File: src/rtl/audio_dac_serializer.sv
// ============================================================================
//  Module      : audio_dac_serializer
//  Description : Parallel L/R samples to WM8731 left-justified DAC bus (master).
//                Optional MUTE input when AUDIO_DAC_MUTE_EN is defined.
//  Revision    : 1.0 - initial release
// ============================================================================
`default_nettype none

module audio_dac_serializer #(
    parameter int DATA_WIDTH       = 16,
    parameter int BITS_PER_CHANNEL = 32,
    parameter int BCLK_HALF_CYCLES = 8
) (
    input  logic                  CLK,
    input  logic                  RESET,
    input  logic                  ENABLE,
    input  logic [DATA_WIDTH-1:0] DAC_LCHAN_DATA,
    input  logic [DATA_WIDTH-1:0] DAC_RCHAN_DATA,
    input  logic                  SAMPLE_VALID,
`ifdef AUDIO_DAC_MUTE_EN
    input  logic                  MUTE,
`endif
    output logic                  SAMPLE_LOAD,
    output logic                  SAMPLE_UNDERRUN,
    output logic                  AUD_BCLK,
    output logic                  AUD_DACLRCK,
    output logic                  AUD_DACDAT
);

    localparam int c_DIV_W = (BCLK_HALF_CYCLES > 1) ? $clog2(BCLK_HALF_CYCLES) : 1;
    localparam int c_BIT_W = $clog2(2 * BITS_PER_CHANNEL);

    localparam logic [c_DIV_W-1:0] c_DIV_LAST     = c_DIV_W'(BCLK_HALF_CYCLES - 1);
    localparam logic [c_BIT_W-1:0] c_BIT_LAST     = c_BIT_W'(2 * BITS_PER_CHANNEL - 1);
    localparam logic [c_BIT_W-1:0] c_BIT_LEFT_END = c_BIT_W'(BITS_PER_CHANNEL - 1);

    typedef enum logic [0:0] {
        S_IDLE = 1'b0,
        S_RUN  = 1'b1
    } state_t;

    state_t                  r_state;
    state_t                  w_state_next;
    logic [c_DIV_W-1:0]      r_div_cnt;
    logic [c_BIT_W-1:0]      r_bit_cnt;
    logic                    r_bclk;
    logic                    r_lrck;
    logic                    r_dat;
    logic                    r_load;
    logic                    r_underrun;
    logic [DATA_WIDTH-1:0]   r_hold_l;
    logic [DATA_WIDTH-1:0]   r_hold_r;
    logic [DATA_WIDTH-1:0]   r_shift;
    logic [DATA_WIDTH-1:0]   r_right;

    logic                    w_mute;
    logic                    w_div_last;
    logic                    w_bclk_fall;
    logic                    w_frame_start;
    logic [DATA_WIDTH-1:0]   w_new_l;
    logic [DATA_WIDTH-1:0]   w_new_r;
    logic [DATA_WIDTH-1:0]   w_load_l;
    logic [DATA_WIDTH-1:0]   w_load_r;
    logic [DATA_WIDTH-1:0]   w_shift_next;

`ifdef AUDIO_DAC_MUTE_EN
    assign w_mute = MUTE;
`else
    assign w_mute = 1'b0;
`endif

    assign w_div_last    = (r_div_cnt == c_DIV_LAST);
    assign w_bclk_fall   = (r_state == S_RUN) && w_div_last && r_bclk;
    assign w_frame_start = ENABLE && ((r_state == S_IDLE) ||
                                      (w_bclk_fall && (r_bit_cnt == c_BIT_LAST)));

    // Missing samples repeat the last held pair; mute only affects what is shifted out.
    assign w_new_l      = SAMPLE_VALID ? DAC_LCHAN_DATA : r_hold_l;
    assign w_new_r      = SAMPLE_VALID ? DAC_RCHAN_DATA : r_hold_r;
    assign w_load_l     = w_mute ? '0 : w_new_l;
    assign w_load_r     = w_mute ? '0 : w_new_r;
    assign w_shift_next = r_shift << 1;

    always_ff @(posedge CLK) begin
        if (RESET) begin
            r_state <= S_IDLE;
        end else begin
            r_state <= w_state_next;
        end
    end

    always_comb begin
        w_state_next = r_state;
        if (!ENABLE) begin
            w_state_next = S_IDLE;
        end else begin
            w_state_next = S_RUN;
        end
    end

    always_ff @(posedge CLK) begin
        if (RESET || !ENABLE) begin
            r_div_cnt  <= '0;
            r_bit_cnt  <= '0;
            r_bclk     <= 1'b0;
            r_lrck     <= 1'b0;
            r_dat      <= 1'b0;
            r_load     <= 1'b0;
            r_underrun <= 1'b0;
            r_hold_l   <= '0;
            r_hold_r   <= '0;
            r_shift    <= '0;
            r_right    <= '0;
        end else begin
            r_load     <= 1'b0;
            r_underrun <= 1'b0;

            if (r_state == S_IDLE) begin
                r_div_cnt <= '0;
                r_bclk    <= 1'b0;
            end else if (w_div_last) begin
                r_div_cnt <= '0;
                r_bclk    <= ~r_bclk;
            end else begin
                r_div_cnt <= r_div_cnt + 1'b1;
            end

            if (w_frame_start) begin
                r_bit_cnt  <= '0;
                r_lrck     <= 1'b1;
                r_load     <= 1'b1;
                r_underrun <= ~SAMPLE_VALID;
                r_hold_l   <= w_new_l;
                r_hold_r   <= w_new_r;
                r_shift    <= w_load_l;
                r_right    <= w_load_r;
                r_dat      <= w_load_l[DATA_WIDTH-1];
            end else if (w_bclk_fall) begin
                r_bit_cnt <= r_bit_cnt + 1'b1;
                // Right half starts from the copy frozen at frame start, so no tearing.
                if (r_bit_cnt == c_BIT_LEFT_END) begin
                    r_lrck  <= 1'b0;
                    r_shift <= r_right;
                    r_dat   <= r_right[DATA_WIDTH-1];
                end else begin
                    r_shift <= w_shift_next;
                    r_dat   <= w_shift_next[DATA_WIDTH-1];
                end
            end
        end
    end

    assign SAMPLE_LOAD     = r_load;
    assign SAMPLE_UNDERRUN = r_underrun;
    assign AUD_BCLK        = r_bclk;
    assign AUD_DACLRCK     = r_lrck;
    assign AUD_DACDAT      = r_dat;

endmodule

`default_nettype wire

File: config.mk
export PLATFORM = ihp-sg13g2
export DESIGN_NAME = audio_dac_serializer
export DESIGN_NICKNAME = d
export VERILOG_FILES = /design/src/rtl/audio_dac_serializer.sv
export SDC_FILE = /design/constraint.sdc
export NUM_CORES = 1
export LEC_CHECK = 0
export BUFFER_PORTS_ARGS = -buffer_cell sg13g2_buf_1
export CAP_MARGIN = 20
export CORE_UTILIZATION = 35
export CTS_CLUSTER_DIAMETER = 120
export DETAILED_ROUTE_END_ITERATION = 8
export PLACE_DENSITY = 0.61
export SLEW_MARGIN = 5
export SYNTH_ARGS = -nofsm -noshare
export SYNTH_HDL_FRONTEND = slang
export SYNTH_SLANG_ARGS = --single-unit
File: constraint.sdc
create_clock -name CLK -period 2.6 [get_ports CLK]
set_clock_uncertainty 0.2 [all_clocks]
set_input_delay 0.13 -clock CLK [delete_from_list [all_inputs] [get_ports CLK]]
set_output_delay 0.13 -clock CLK [all_outputs]
set_load 0.05 [all_outputs]
==> results of run 1 <==
state kept, by name (all words and copies together), names as in the netlist:
register,count
r_hold_l,16
r_state,1
r_right,16
r_bit_cnt,6
AUD_BCLK,1
AUD_DACLRCK,1
r_shift,15
SAMPLE_LOAD,1
r_div_cnt,3
SAMPLE_UNDERRUN,1
AUD_DACDAT,1
placed cells by master (no fill, tap or decap), types with 2 or more instances in the layout:
cell type and n:
nor2_1 26, inv_1 4, buf_8 16, buf_1 65, nand2_2 60, dfrbpq_1 62
nand3_1 2, and2_1 3, xnor2_1 5, o21ai_1 31, xor2_1 4, dlygate4sd3_1 40
nand2_1 26, a21oi_1 5, tiehi 62, mux2_1 31, a21oi_2 33
cells in the mapped netlist:
| cell | number |
|---|---|
| and2_1 | 3 |
| buf_1 | 4 |
| nand2b_2 | 1 |
| a22oi_1 | 1 |
| and3_1 | 1 |
| dfrbpq_1 | 62 |
| nor2b_1 | 1 |
| a21oi_1 | 5 |
| nand2_1 | 26 |
| nor2_1 | 26 |
| dlygate4sd2_1 | 2 |
| o21ai_1 | 31 |
| or2_1 | 1 |
| xor2_1 | 4 |
| nor3_2 | 1 |
| buf_8 | 9 |
| nor4_2 | 1 |
| a21oi_2 | 33 |
| dlygate4sd1_1 | 1 |
| xnor2_1 | 5 |
| buf_4 | 5 |
| inv_1 | 2 |
| nor2_2 | 1 |
| nand2b_1 | 1 |
| nand2_2 | 60 |
| tiehi | 1 |
| mux2_1 | 31 |
| a21o_1 | 1 |
| nand4_1 | 1 |
| or4_2 | 1 |
| nand3_1 | 2 |
cell families (layout without fill, tap and decap cells):
logic type	after synthesis	in the layout	synth area share
other	1	62	0.00118
AO/OA/AOI/OAI	71	71	0.135
XOR/XNOR	9	9	0.0213
multiplexers	31	31	0.0916
buffers and inverters	23	127	0.0600
AND/OR/NAND/NOR	127	127	0.196
flip-flops	62	62	0.495
area by class of cell:
class | instances | area [sq um] | area share
inverters | 2 | 10.9 | 0.00140
tie cells | 62 | 450 | 0.0580
flip-flops and latches | 62 | 3040 | 0.391
repair buffers | 106 | 1130 | 0.146
multi-input cells | 238 | 2730 | 0.351
clock buffers | 17 | 392 | 0.0505
clock inverters | 2 | 10.9 | 0.00140
worst max-delay path: cells and delay by family, from the launching register on:
| kind | cells | cell delay [ps] |
|---|---|---|
| and+or+nand+nor | 3 | 690 |
| AOI/OAI and AO/OA | 2 | 190 |
| DFF | 1 | 210 |
| buffers and inverters | 2 | 560 |
power by group:
group	switching, W	total, W	internal (W)
clock network	0.000268	0.000733	0.000465
registers	0.00000626	0.00132	0.00131
logic	0.0000727	0.000140	0.0000673
total	0.000347	0.00219	0.00184
metrics by stage:
step                std cells  setup WS (ps)  cell area (sq um)
CTS                       489            654               7760
global route              489            546               7760
detailed placement        430            715               6710
floorplan                 385           1100               6580
finish                    489            648               7760
global placement          430            775               6710
metal layers:
metal / vias to the layer above / GRT usage / wire length, um
Metal1: 1402 / - / -
Metal2: 1088 / 0.139 / 6180
Metal3: 12 / 0.0882 / 4550
Metal4: 0 / 0 / 57
Metal5: - / 0 / 0
final timing paths:
check                     from      endpoint  slack [ps]  cells after the start
setup / recovery  r_div_cnt[0]  r_hold_l[10]         650                      7
hold / removal    r_div_cnt[0]  r_div_cnt[0]         100                      1
setup reg to reg  r_div_cnt[0]  r_hold_l[10]         650                      7
hold reg to reg   r_div_cnt[0]  r_div_cnt[0]         100                      1
==> metrics.yaml, run 1 <==
logic_synthesis:
  syn_inst: 324
  synth_top_area_share: 0.495
  synthesis.area_sq_um: 6140
  ys_seq_area_frac: 0.495
  avgSynthCellArea_sq_um: 19.0
  synth_cell_type_count: 31
  ys_top_cells_by_area: "dfrbpq_1 49%, nand2_2 11%, mux2_1 9.2%"
  yosys_register_bits: 62
  yosys_warnings: 1
  yosys.area.top_type: "dfrbpq_1"
critical_path:
  critical_path_class: "reg2reg"
  critPathMaxStageDelay_ps: 380
  cp_max_fo: 8
  worstSetupStartpointType: "flop"
  crit_top_cell: "a21oi_2"
  cp.required_ps: 2610
  slowest_stage: "dlygate4sd3_1"
  worstPathCellList: "nand3_1 > or4_2 > a21oi_2 > buf_2 > nand2_2 > a21oi_2 > dlygate4sd3_1"
  end_kind: "flop"
  arrival_ps: 1960
routing:
  drtAntennaViolNets: 0
  drtIter0Drc: 85
  drc_errors: 0
  drt-total-wl_um: 10800
  avgViaCountPerCell: 5.12
  vias: 2502
  dr.pass1.iters: 4
  wire_per_inst_um: 22.1
clock_tree:
  clkTransAtPathRegs_ps: 30
  numCtsBuffers: 17
  cts_root_buf: "buf_4"
  cts_buffer_depth: 2
  cts_tree: "built"
  clk_latency_ps: 330
  post-cts-setup-buffers: 0
  cts_num_sinks: 62
  post_cts_resized: 0
  ctsHoldBuffers: 40
  htreeDepth: 4
cells_and_area:
  num_antenna_cells: 0
  final_core_util: 0.458
  final_nets: 525
  syn_to_final_growth_pct: 26.4
  final_layout_size_suffix_gt1_frac: 0.237
  fillers: 1028
global_route:
  grt_max_degree: 17
  grt_use_total: 0.0554
  grt-ovfl-total: 0
  grt_pass1_vias: 2865
  grt_pass1_wl_um: 17400
  antenna_found_initial: 0
sta:
  tightest_slew_ps: 279
  fin_hold_ws_ps: 97.7
  grt_setup_unrepaired: "no"
  slew_viol_final: 0
  drv_fanout: 1
  min_period_ps: 1950
  hold_violations: 0
  tns_ps: 0
  finalSetupViolations: 0
  max_freq_ghz: 0.512
  max-slew-margin-rel: 0.889
  fin_crit_sh: 0.751
floorplanning:
  die_w_um: 167
  rows: 34
  die_h_um: 167
  initial_core_util: 0.362
  taps: 0
  dieArea_sq_um: 28000
  io_pins: 41
  core_sq_um: 17000
power_and_ir_drop:
  leakagePower_nw: 614
  p_per_area_nw_per_um2: 282
  peakVddDrop_v: 0.00655
  power_w: 0.00219
job:
  maxCapViolations: 0
placement:
  gp_congestion: 0.464
  hpwl_um: 7960
  port_buffers: 40
min_path:
  hold_path_class: "reg2reg"
run_status:
  status: "finished with violations"
  violations: "max-fanout violations"
(Power assumes the default switching activity.)
==> run 2: changes to the inputs <==
--- a/config.mk
+++ b/config.mk
@@ -5,6 +5,7 @@
 export SDC_FILE = /design/constraint.sdc
 export NUM_CORES = 1
 export LEC_CHECK = 0
+export ABC_AREA = 1
 export BUFFER_PORTS_ARGS = -buffer_cell sg13g2_buf_1
 export CAP_MARGIN = 20
 export CORE_UTILIZATION = 35
==> constraint.sdc (replaced) <==
create_clock -name CLK -period 1.8 [get_ports CLK]
set_clock_uncertainty 0.2 [all_clocks]
set_input_delay 0.09 -clock CLK [delete_from_list [all_inputs] [get_ports CLK]]
set_output_delay 0.09 -clock CLK [all_outputs]
set_load 0.05 [all_outputs]
==> run 2 against run 1 <==
Effect of this change: the flow still finishes with violations (max-fanout violations); via count rose by 17%; non-clock buffer count rose by 11; total power rose by 47%; maximum frequency rose by 17%; worst hold slack got worse by 69 ps; die area fell by 3.6%.
==> metrics.yaml, run 2 <==
placement:
  dpl-instance-area_sq_um: 6690  # -0.32%
  dpl.cell_count: 512  # +19%
  gp_congestion: 0.485  # +4.6%
  port_buffers: 40  # unchanged
  hpwl_um: 8820  # +11%
global_route:
  grt_pass1_vias: 2974  # +3.8%
  grt_use_total: 0.0608  # +0.00538
  grt-ovfl-total: 0  # unchanged
  grt_max_degree: 17  # unchanged
  grt_pass1_wl_um: 18200  # +4.5%
  antenna_found_initial: 0  # unchanged
cells_and_area:
  fin_cells: 568  # +16%
  mostFrequentLayoutCell: "nand2_1"
  seq_area_sq_um: 3040  # unchanged
  num_antenna_cells: 0  # unchanged
  final_layout_size_suffix_gt1_frac: 0.0440  # -0.193
  final_nets: 604  # +15%
  final_cell_mix: "100 x nand2_1, 77 x buf_1, 62 x dfrbpq_1, 62 x tiehi, 48 x nor2_1"
  fillers: 990  # -3.7%
  multiInputGateArea_sq_um: 2480  # -9.2%
  final_area_sq_um: 7670  # -1.1%
  top_regs: "r_hold_l x16, r_right x16, r_shift x15"
  syn_to_final_growth_pct: 30.9
logic_synthesis:
  syn_inst: 395  # +22%
  synth_xor_xnor_area_share: 0.00248  # -0.0188
  avgSynthCellArea_sq_um: 14.8  # -22%
  synth_cell_type_count: 19  # -39%
  synth-main-ff-cell: "dfrbpq_1"
  ys_top_cells_by_area: "dfrbpq_1 52%, nand2_1 12%, nor2_1 5.9%"
  synth_comb_area_leader: "simple AND/OR/NAND/NOR gates"
  synth-simple-area-share: 0.312  # +0.116
  yosys_warnings: 1  # unchanged
  synth_top_area_share: 0.518  # +0.0236
  synth_compound_area_frac: 0.0588  # -0.0762
  synthesis.area_sq_um: 5860  # -4.5%
  synth.most_common_cell: "nand2_1"
  yosys.area.top_type: "dfrbpq_1"
  synth_top_cells_by_count: "100 x nand2_1, 62 x dfrbpq_1, 48 x nor2_1"
  yosys_register_bits: 62  # unchanged
  ys_seq_area_frac: 0.518  # +0.0236
  synthMuxAreaShare: 0.0495  # -0.0421
critical_path:
  arrival_ps: 1680  # -280 ps
  crit_family: "buffers and inverters"
  cp_max_fo: 4  # -4
  cp.depth: 8  # +1
  crit_top_cell: "nand3_1"
  worst-path-buf-inv: 2  # unchanged
  critPathMaxStageDelay_ps: 430  # +50 ps
  cp.required_ps: 1800  # -810 ps
  worstPathCellList: "nand3_1 > nor2_2 > nand3_1 > nand2_1 > buf_2 > nand3_1 > dlygate4sd3_1 > a21oi_1"
  slowest_stage: "dlygate4sd3_1"
  reg2reg_depth: 8  # +1
  worstSetupStartpointType: "flop"
  end_kind: "flop"
  critical_path_class: "reg2reg"
routing:
  avgViaCountPerCell: 5.15  # +0.75%
  metal2_length_um: 6120  # -0.96%
  vias: 2928  # +17%
  drtIter0Drc: 152  # +79%
  wl_metal4_um: 428  # +650%
  drtAntennaViolNets: 0  # unchanged
  dr.pass1.iters: 4  # unchanged
  drt-total-wl_um: 11500  # +6.7%
  wl_metal3_um: 4940  # +8.4%
  wire_per_inst_um: 20.3  # -8.1%
  drc_errors: 0  # unchanged
sta:
  finalSetupViolations: 0  # unchanged
  slew_viol_final: 0  # unchanged
  tightest_slew_ps: 229  # -50.0 ps
  min_period_ps: 1670  # -278 ps
  drv_fanout: 1  # unchanged
  tns_ps: 0  # unchanged
  fin_hold_ws_ps: 28.3  # -69.4 ps
  max-slew-margin-rel: 0.909  # +0.0199
  max_freq_ghz: 0.597  # +17%
  fin_crit_sh: 0.930  # +0.179
  grt_setup_unrepaired: "no"
  hold_violations: 0  # unchanged
clock_tree:
  cts_root_buf: "buf_4"
  clkTransAtPathRegs_ps: 30  # about the same
  clk_latency_ps: 330  # about the same
  cts_num_sinks: 62  # unchanged
  htreeDepth: 4  # unchanged
  numCtsBuffers: 17  # unchanged
  cts_buffer_depth: 2  # unchanged
  post_cts_resized: 0  # unchanged
  cts_tree: "built"
floorplanning:
  taps: 0  # unchanged
  die_h_um: 164  # -1.8%
  io_pins: 41  # unchanged
  die_w_um: 164  # -1.8%
  core_sq_um: 16100  # -5.1%
  initial_core_util: 0.364  # +0.00194
  dieArea_sq_um: 27000  # -3.6%
  rows: 33  # -2.9%
min_path:
  hold_depth: 5  # +4
  hold_path_class: "in2reg"
power_and_ir_drop:
  p_per_area_nw_per_um2: 420  # +49%
  peakVddDrop_v: 0.00721  # +10%
  leakagePower_nw: 559  # -9.0%
job:
  maxCapViolations: 0  # unchanged
run_status:
  violations: "max-fanout violations"
  status: "finished with violations"
-- run 2: tightest hold or removal path, stage by stage --
cell and delay (ps):
buf_1 140, nand3_1 140, inv_4 60, nor2_1 60
nor3_1 40
-- run 2: metrics by stage --
step                worst slack, ps  utilization  power [W]
floorplan                       311            -    0.00206
global placement                249        0.415    0.00212
detailed placement              217        0.415    0.00212
CTS                             157        0.476    0.00325
global route                   11.3        0.477    0.00334
finish                          126        0.477    0.00322
-- run 2: cells by family (layout without fill, tap and decap cells) --
kind of cell,Yosys count,count (layout)
AND/OR/NAND/NOR,230,230
AO/OA/AOI/OAI,38,38
flip-flops,62,62
other,1,62
buffers and inverters,47,159
XOR/XNOR,1,1
multiplexers,16,16
-- run 2: final timing paths --
path | start | endpoint | slack (ps)
max reg2reg | r_div_cnt[0] | r_hold_l[2] | 130
max | r_div_cnt[0] | r_hold_l[2] | 130
min | SAMPLE_VALID | r_right[0] | 30
min reg2reg | r_bit_cnt[3] | r_bit_cnt[3] | 90
-- run 2: repair_timing --
action / CTS / global route
hold buffers: 35 / 0
setup buffers: 0 / 2
endpoints found under the hold margin: 50 / 0
setup endpoints to repair: 0 / 1
-- run 2: cell type report --
cell class | instances | share of cell area
Multi-Input combinational cell | 285 | 0.323
Tie cell | 62 | 0.0586
Clock buffer | 17 | 0.0511
Sequential cell | 62 | 0.396
Timing Repair Buffer | 117 | 0.153
Clock inverter | 2 | 0.00142
Inverter | 23 | 0.0170
-- run 2: routing by layer --
| metal | track usage | vias up | part of all wire |
|---|---|---|---|
| Metal3 | 0.0952 | 56 | 0.43 |
| Metal4 | 0.00118 | 3 | 0.037 |
| Metal1 | - | 1609 | - |
| Metal2 | 0.153 | 1260 | 0.53 |
| Metal5 | 0 | - | 0.0024 |
-- run 2: power by group --
group / switching (W) / total [W] / internal [W]
clock: 0.000398 / 0.00107 / 0.000672
sequential: 0.0000105 / 0.00192 / 0.00190
combinational: 0.000120 / 0.000236 / 0.000116
total: 0.000529 / 0.00322 / 0.00269
==> run 3: changes to the inputs <==
--- a/config.mk
+++ b/config.mk
@@ -6,12 +6,12 @@
 export NUM_CORES = 1
 export LEC_CHECK = 0
 export ABC_AREA = 1
-export BUFFER_PORTS_ARGS = -buffer_cell sg13g2_buf_1
+export BUFFER_PORTS_ARGS = -buffer_cell sg13g2_buf_4
 export CAP_MARGIN = 20
-export CORE_UTILIZATION = 35
+export CORE_UTILIZATION = 58
 export CTS_CLUSTER_DIAMETER = 120
 export DETAILED_ROUTE_END_ITERATION = 8
-export PLACE_DENSITY = 0.61
+export PLACE_DENSITY = 0.9
 export SLEW_MARGIN = 5
 export SYNTH_ARGS = -nofsm -noshare
 export SYNTH_HDL_FRONTEND = slang
==> run 3 against run 2 <==
Effect of this change: the run still ends with max-fanout violations unresolved; clock-buffer cell count did not move; critical path depth is 1 higher; design area grew 4.3%; register-to-register slack worse by 40 ps; highest routed layer unchanged; worst hold slack better by 57 ps; global-route usage grew 4.7 points.
==> metrics.yaml, run 3 (synthesis results as in run 2) <==
floorplanning:
  core_sq_um: 9810  # -39%
  die_w_um: 136  # -18%
  taps: 0  # unchanged
  io_pins: 41  # unchanged
  die_h_um: 136  # -18%
  rows: 26  # -21%
  initial_core_util: 0.597  # +0.233
  dieArea_sq_um: 18400  # -32%
sta:
  tns_ps: 0  # unchanged
  drv_fanout: 1  # unchanged
  slew_viol_final: 0  # unchanged
  hold_violations: 0  # unchanged
  min_period_ps: 1720  # +44.1 ps
  max_freq_ghz: 0.582  # -2.6%
  fin_hold_ws_ps: 85.8  # +57.5 ps
  tightest_slew_ps: 231  # +1.93 ps
  fin_crit_sh: 0.955  # +0.0245
  finalSetupViolations: 0  # unchanged
  max-slew-margin-rel: 0.908  # about the same
placement:
  gp_congestion: 0.493  # +1.6%
  hpwl_um: 8720  # -1.2%
  port_buffers: 40  # unchanged
clock_tree:
  htreeDepth: 4  # unchanged
  clk_latency_ps: 330  # about the same
  cts_num_sinks: 62  # unchanged
  cts_root_buf: "buf_4"
  cts_buffer_depth: 2  # unchanged
  numCtsBuffers: 17  # unchanged
  clkTransAtPathRegs_ps: 30  # about the same
  cts_tree: "built"
global_route:
  grt_pass1_wl_um: 21500  # +19%
  antenna_found_initial: 0  # unchanged
  grt_pass1_vias: 3239  # +8.9%
  grt-ovfl-total: 0  # unchanged
  grt_use_total: 0.108  # +0.0470
  grt_max_degree: 17  # unchanged
routing:
  drtAntennaViolNets: 0  # unchanged
  wl_metal4_um: 1470  # +240%
  vias: 3431  # +17%
  wire_per_inst_um: 24.2  # +20%
  dr.pass1.iters: 4  # unchanged
  drt-total-wl_um: 13800  # +20%
  drtIter0Drc: 432  # +180%
  metal2_length_um: 7220  # +18%
  drc_errors: 0  # unchanged
  wl_metal3_um: 5120  # +3.8%
  avgViaCountPerCell: 6.02  # +17%
critical_path:
  arrival_ps: 1730  # +50 ps
  worstSetupStartpointType: "flop"
  cp.required_ps: 1810  # about the same
  end_kind: "flop"
  cp_max_fo: 7  # +3
  critical_path_class: "reg2reg"
run_status:
  violations: "max-fanout violations"
  status: "finished with violations"
cells_and_area:
  top_regs: "r_hold_l x16, r_right x16, r_shift x15"
  mostFrequentLayoutCell: "nand2_1"
  final_core_util: 0.816  # +0.339
  final_nets: 606  # +0.33%
  final_cell_mix: "98 x nand2_1, 62 x dfrbpq_1, 62 x tiehi, 47 x nor2_1, 41 x buf_4"
  fillers: 349  # -65%
  final_layout_size_suffix_gt1_frac: 0.119  # +0.0753
  syn_to_final_growth_pct: 36.6
  num_antenna_cells: 0  # unchanged
min_path:
  hold_path_class: "in2reg"
power_and_ir_drop:
  peakVddDrop_v: 0.0110  # +52%
  combPwrFrac: 0.087  # +0.014
  swShare: 0.166  # +0.00221
  leakagePower_nw: 180  # -68%
  p_per_area_nw_per_um2: 408  # -2.9%
  power_frac_clock: 0.326  # -0.006
  p_seq_frac: 0.587  # -0.007
  power.internal_w: 0.00272  # +1.0%
  netSwitchingPower_w: 0.000543  # +2.6%
job:
  maxCapViolations: 0  # unchanged
## run 3: repair_timing
item | in CTS | in global routing
setup buffers | 0 | 3
endpoints found under the setup margin | 0 | 9
gates resized for setup | 0 | 5
hold endpoints to repair | 51 | 0
hold buffers | 38 | 0
## run 3: cell type report
type	instances	area (sq um)	area share
Sequential cell	62	3040	0.379
Clock inverter	2	10.9	0.00136
Tie cell	62	450	0.0562
Inverter	23	131	0.0163
Timing Repair Buffer	119	1500	0.187
Multi-Input combinational cell	285	2490	0.311
Clock buffer	17	392	0.0490
## run 3: critical path, cell delays in order (launching register included)
cell and delay [ps]:
dfrbpq_1 200, nand3_1 170, nor2_2 90, buf_1 170, buf_1 200, buf_1 210, o21ai_1 100, nand2_1 80
nand2_1 80, nor2b_1 90
## run 3: final timing paths
check | from | end | slack, ps | cells after the start
min reg2reg | r_div_cnt[0] | r_div_cnt[0] | 90 | 1
max | r_div_cnt[0] | r_shift[0] | 80 | 9
max reg2reg | r_div_cnt[0] | r_shift[0] | 80 | 9
min | RESET | SAMPLE_LOAD | 90 | 3
## run 3: power by group through the flow
stage                     sequential (W)  clock [W]  combinational [W]
after floorplan                  0.00194          0           0.000129
after global placement           0.00193          0           0.000206
after detailed placement         0.00193          0           0.000212
after CTS                        0.00191    0.00107           0.000264
after global routing             0.00192    0.00113           0.000305
final                            0.00192    0.00106           0.000283
## run 3: per-layer routing
metal | vias to the layer above | share of wire | global-route usage
Metal1 | 1618 | - | -
Metal2 | 1557 | 0.52 | 0.301
Metal3 | 252 | 0.37 | 0.143
Metal4 | 4 | 0.11 | 0.00695
Metal5 | - | 0.00014 | 0
## run 3: metrics by stage
step	instances	worst slack [ps]	area, sq um	power (W)
5_1_grt	570	-21.5	8010	0.00336
2_1_floorplan	456	311	6310	0.00206
4_1_cts	568	38.4	7990	0.00325
3_3_place_gp	511	241	6970	0.00214
6_report	570	81.9	8010	0.00326
3_5_place_dp	511	177	6970	0.00214
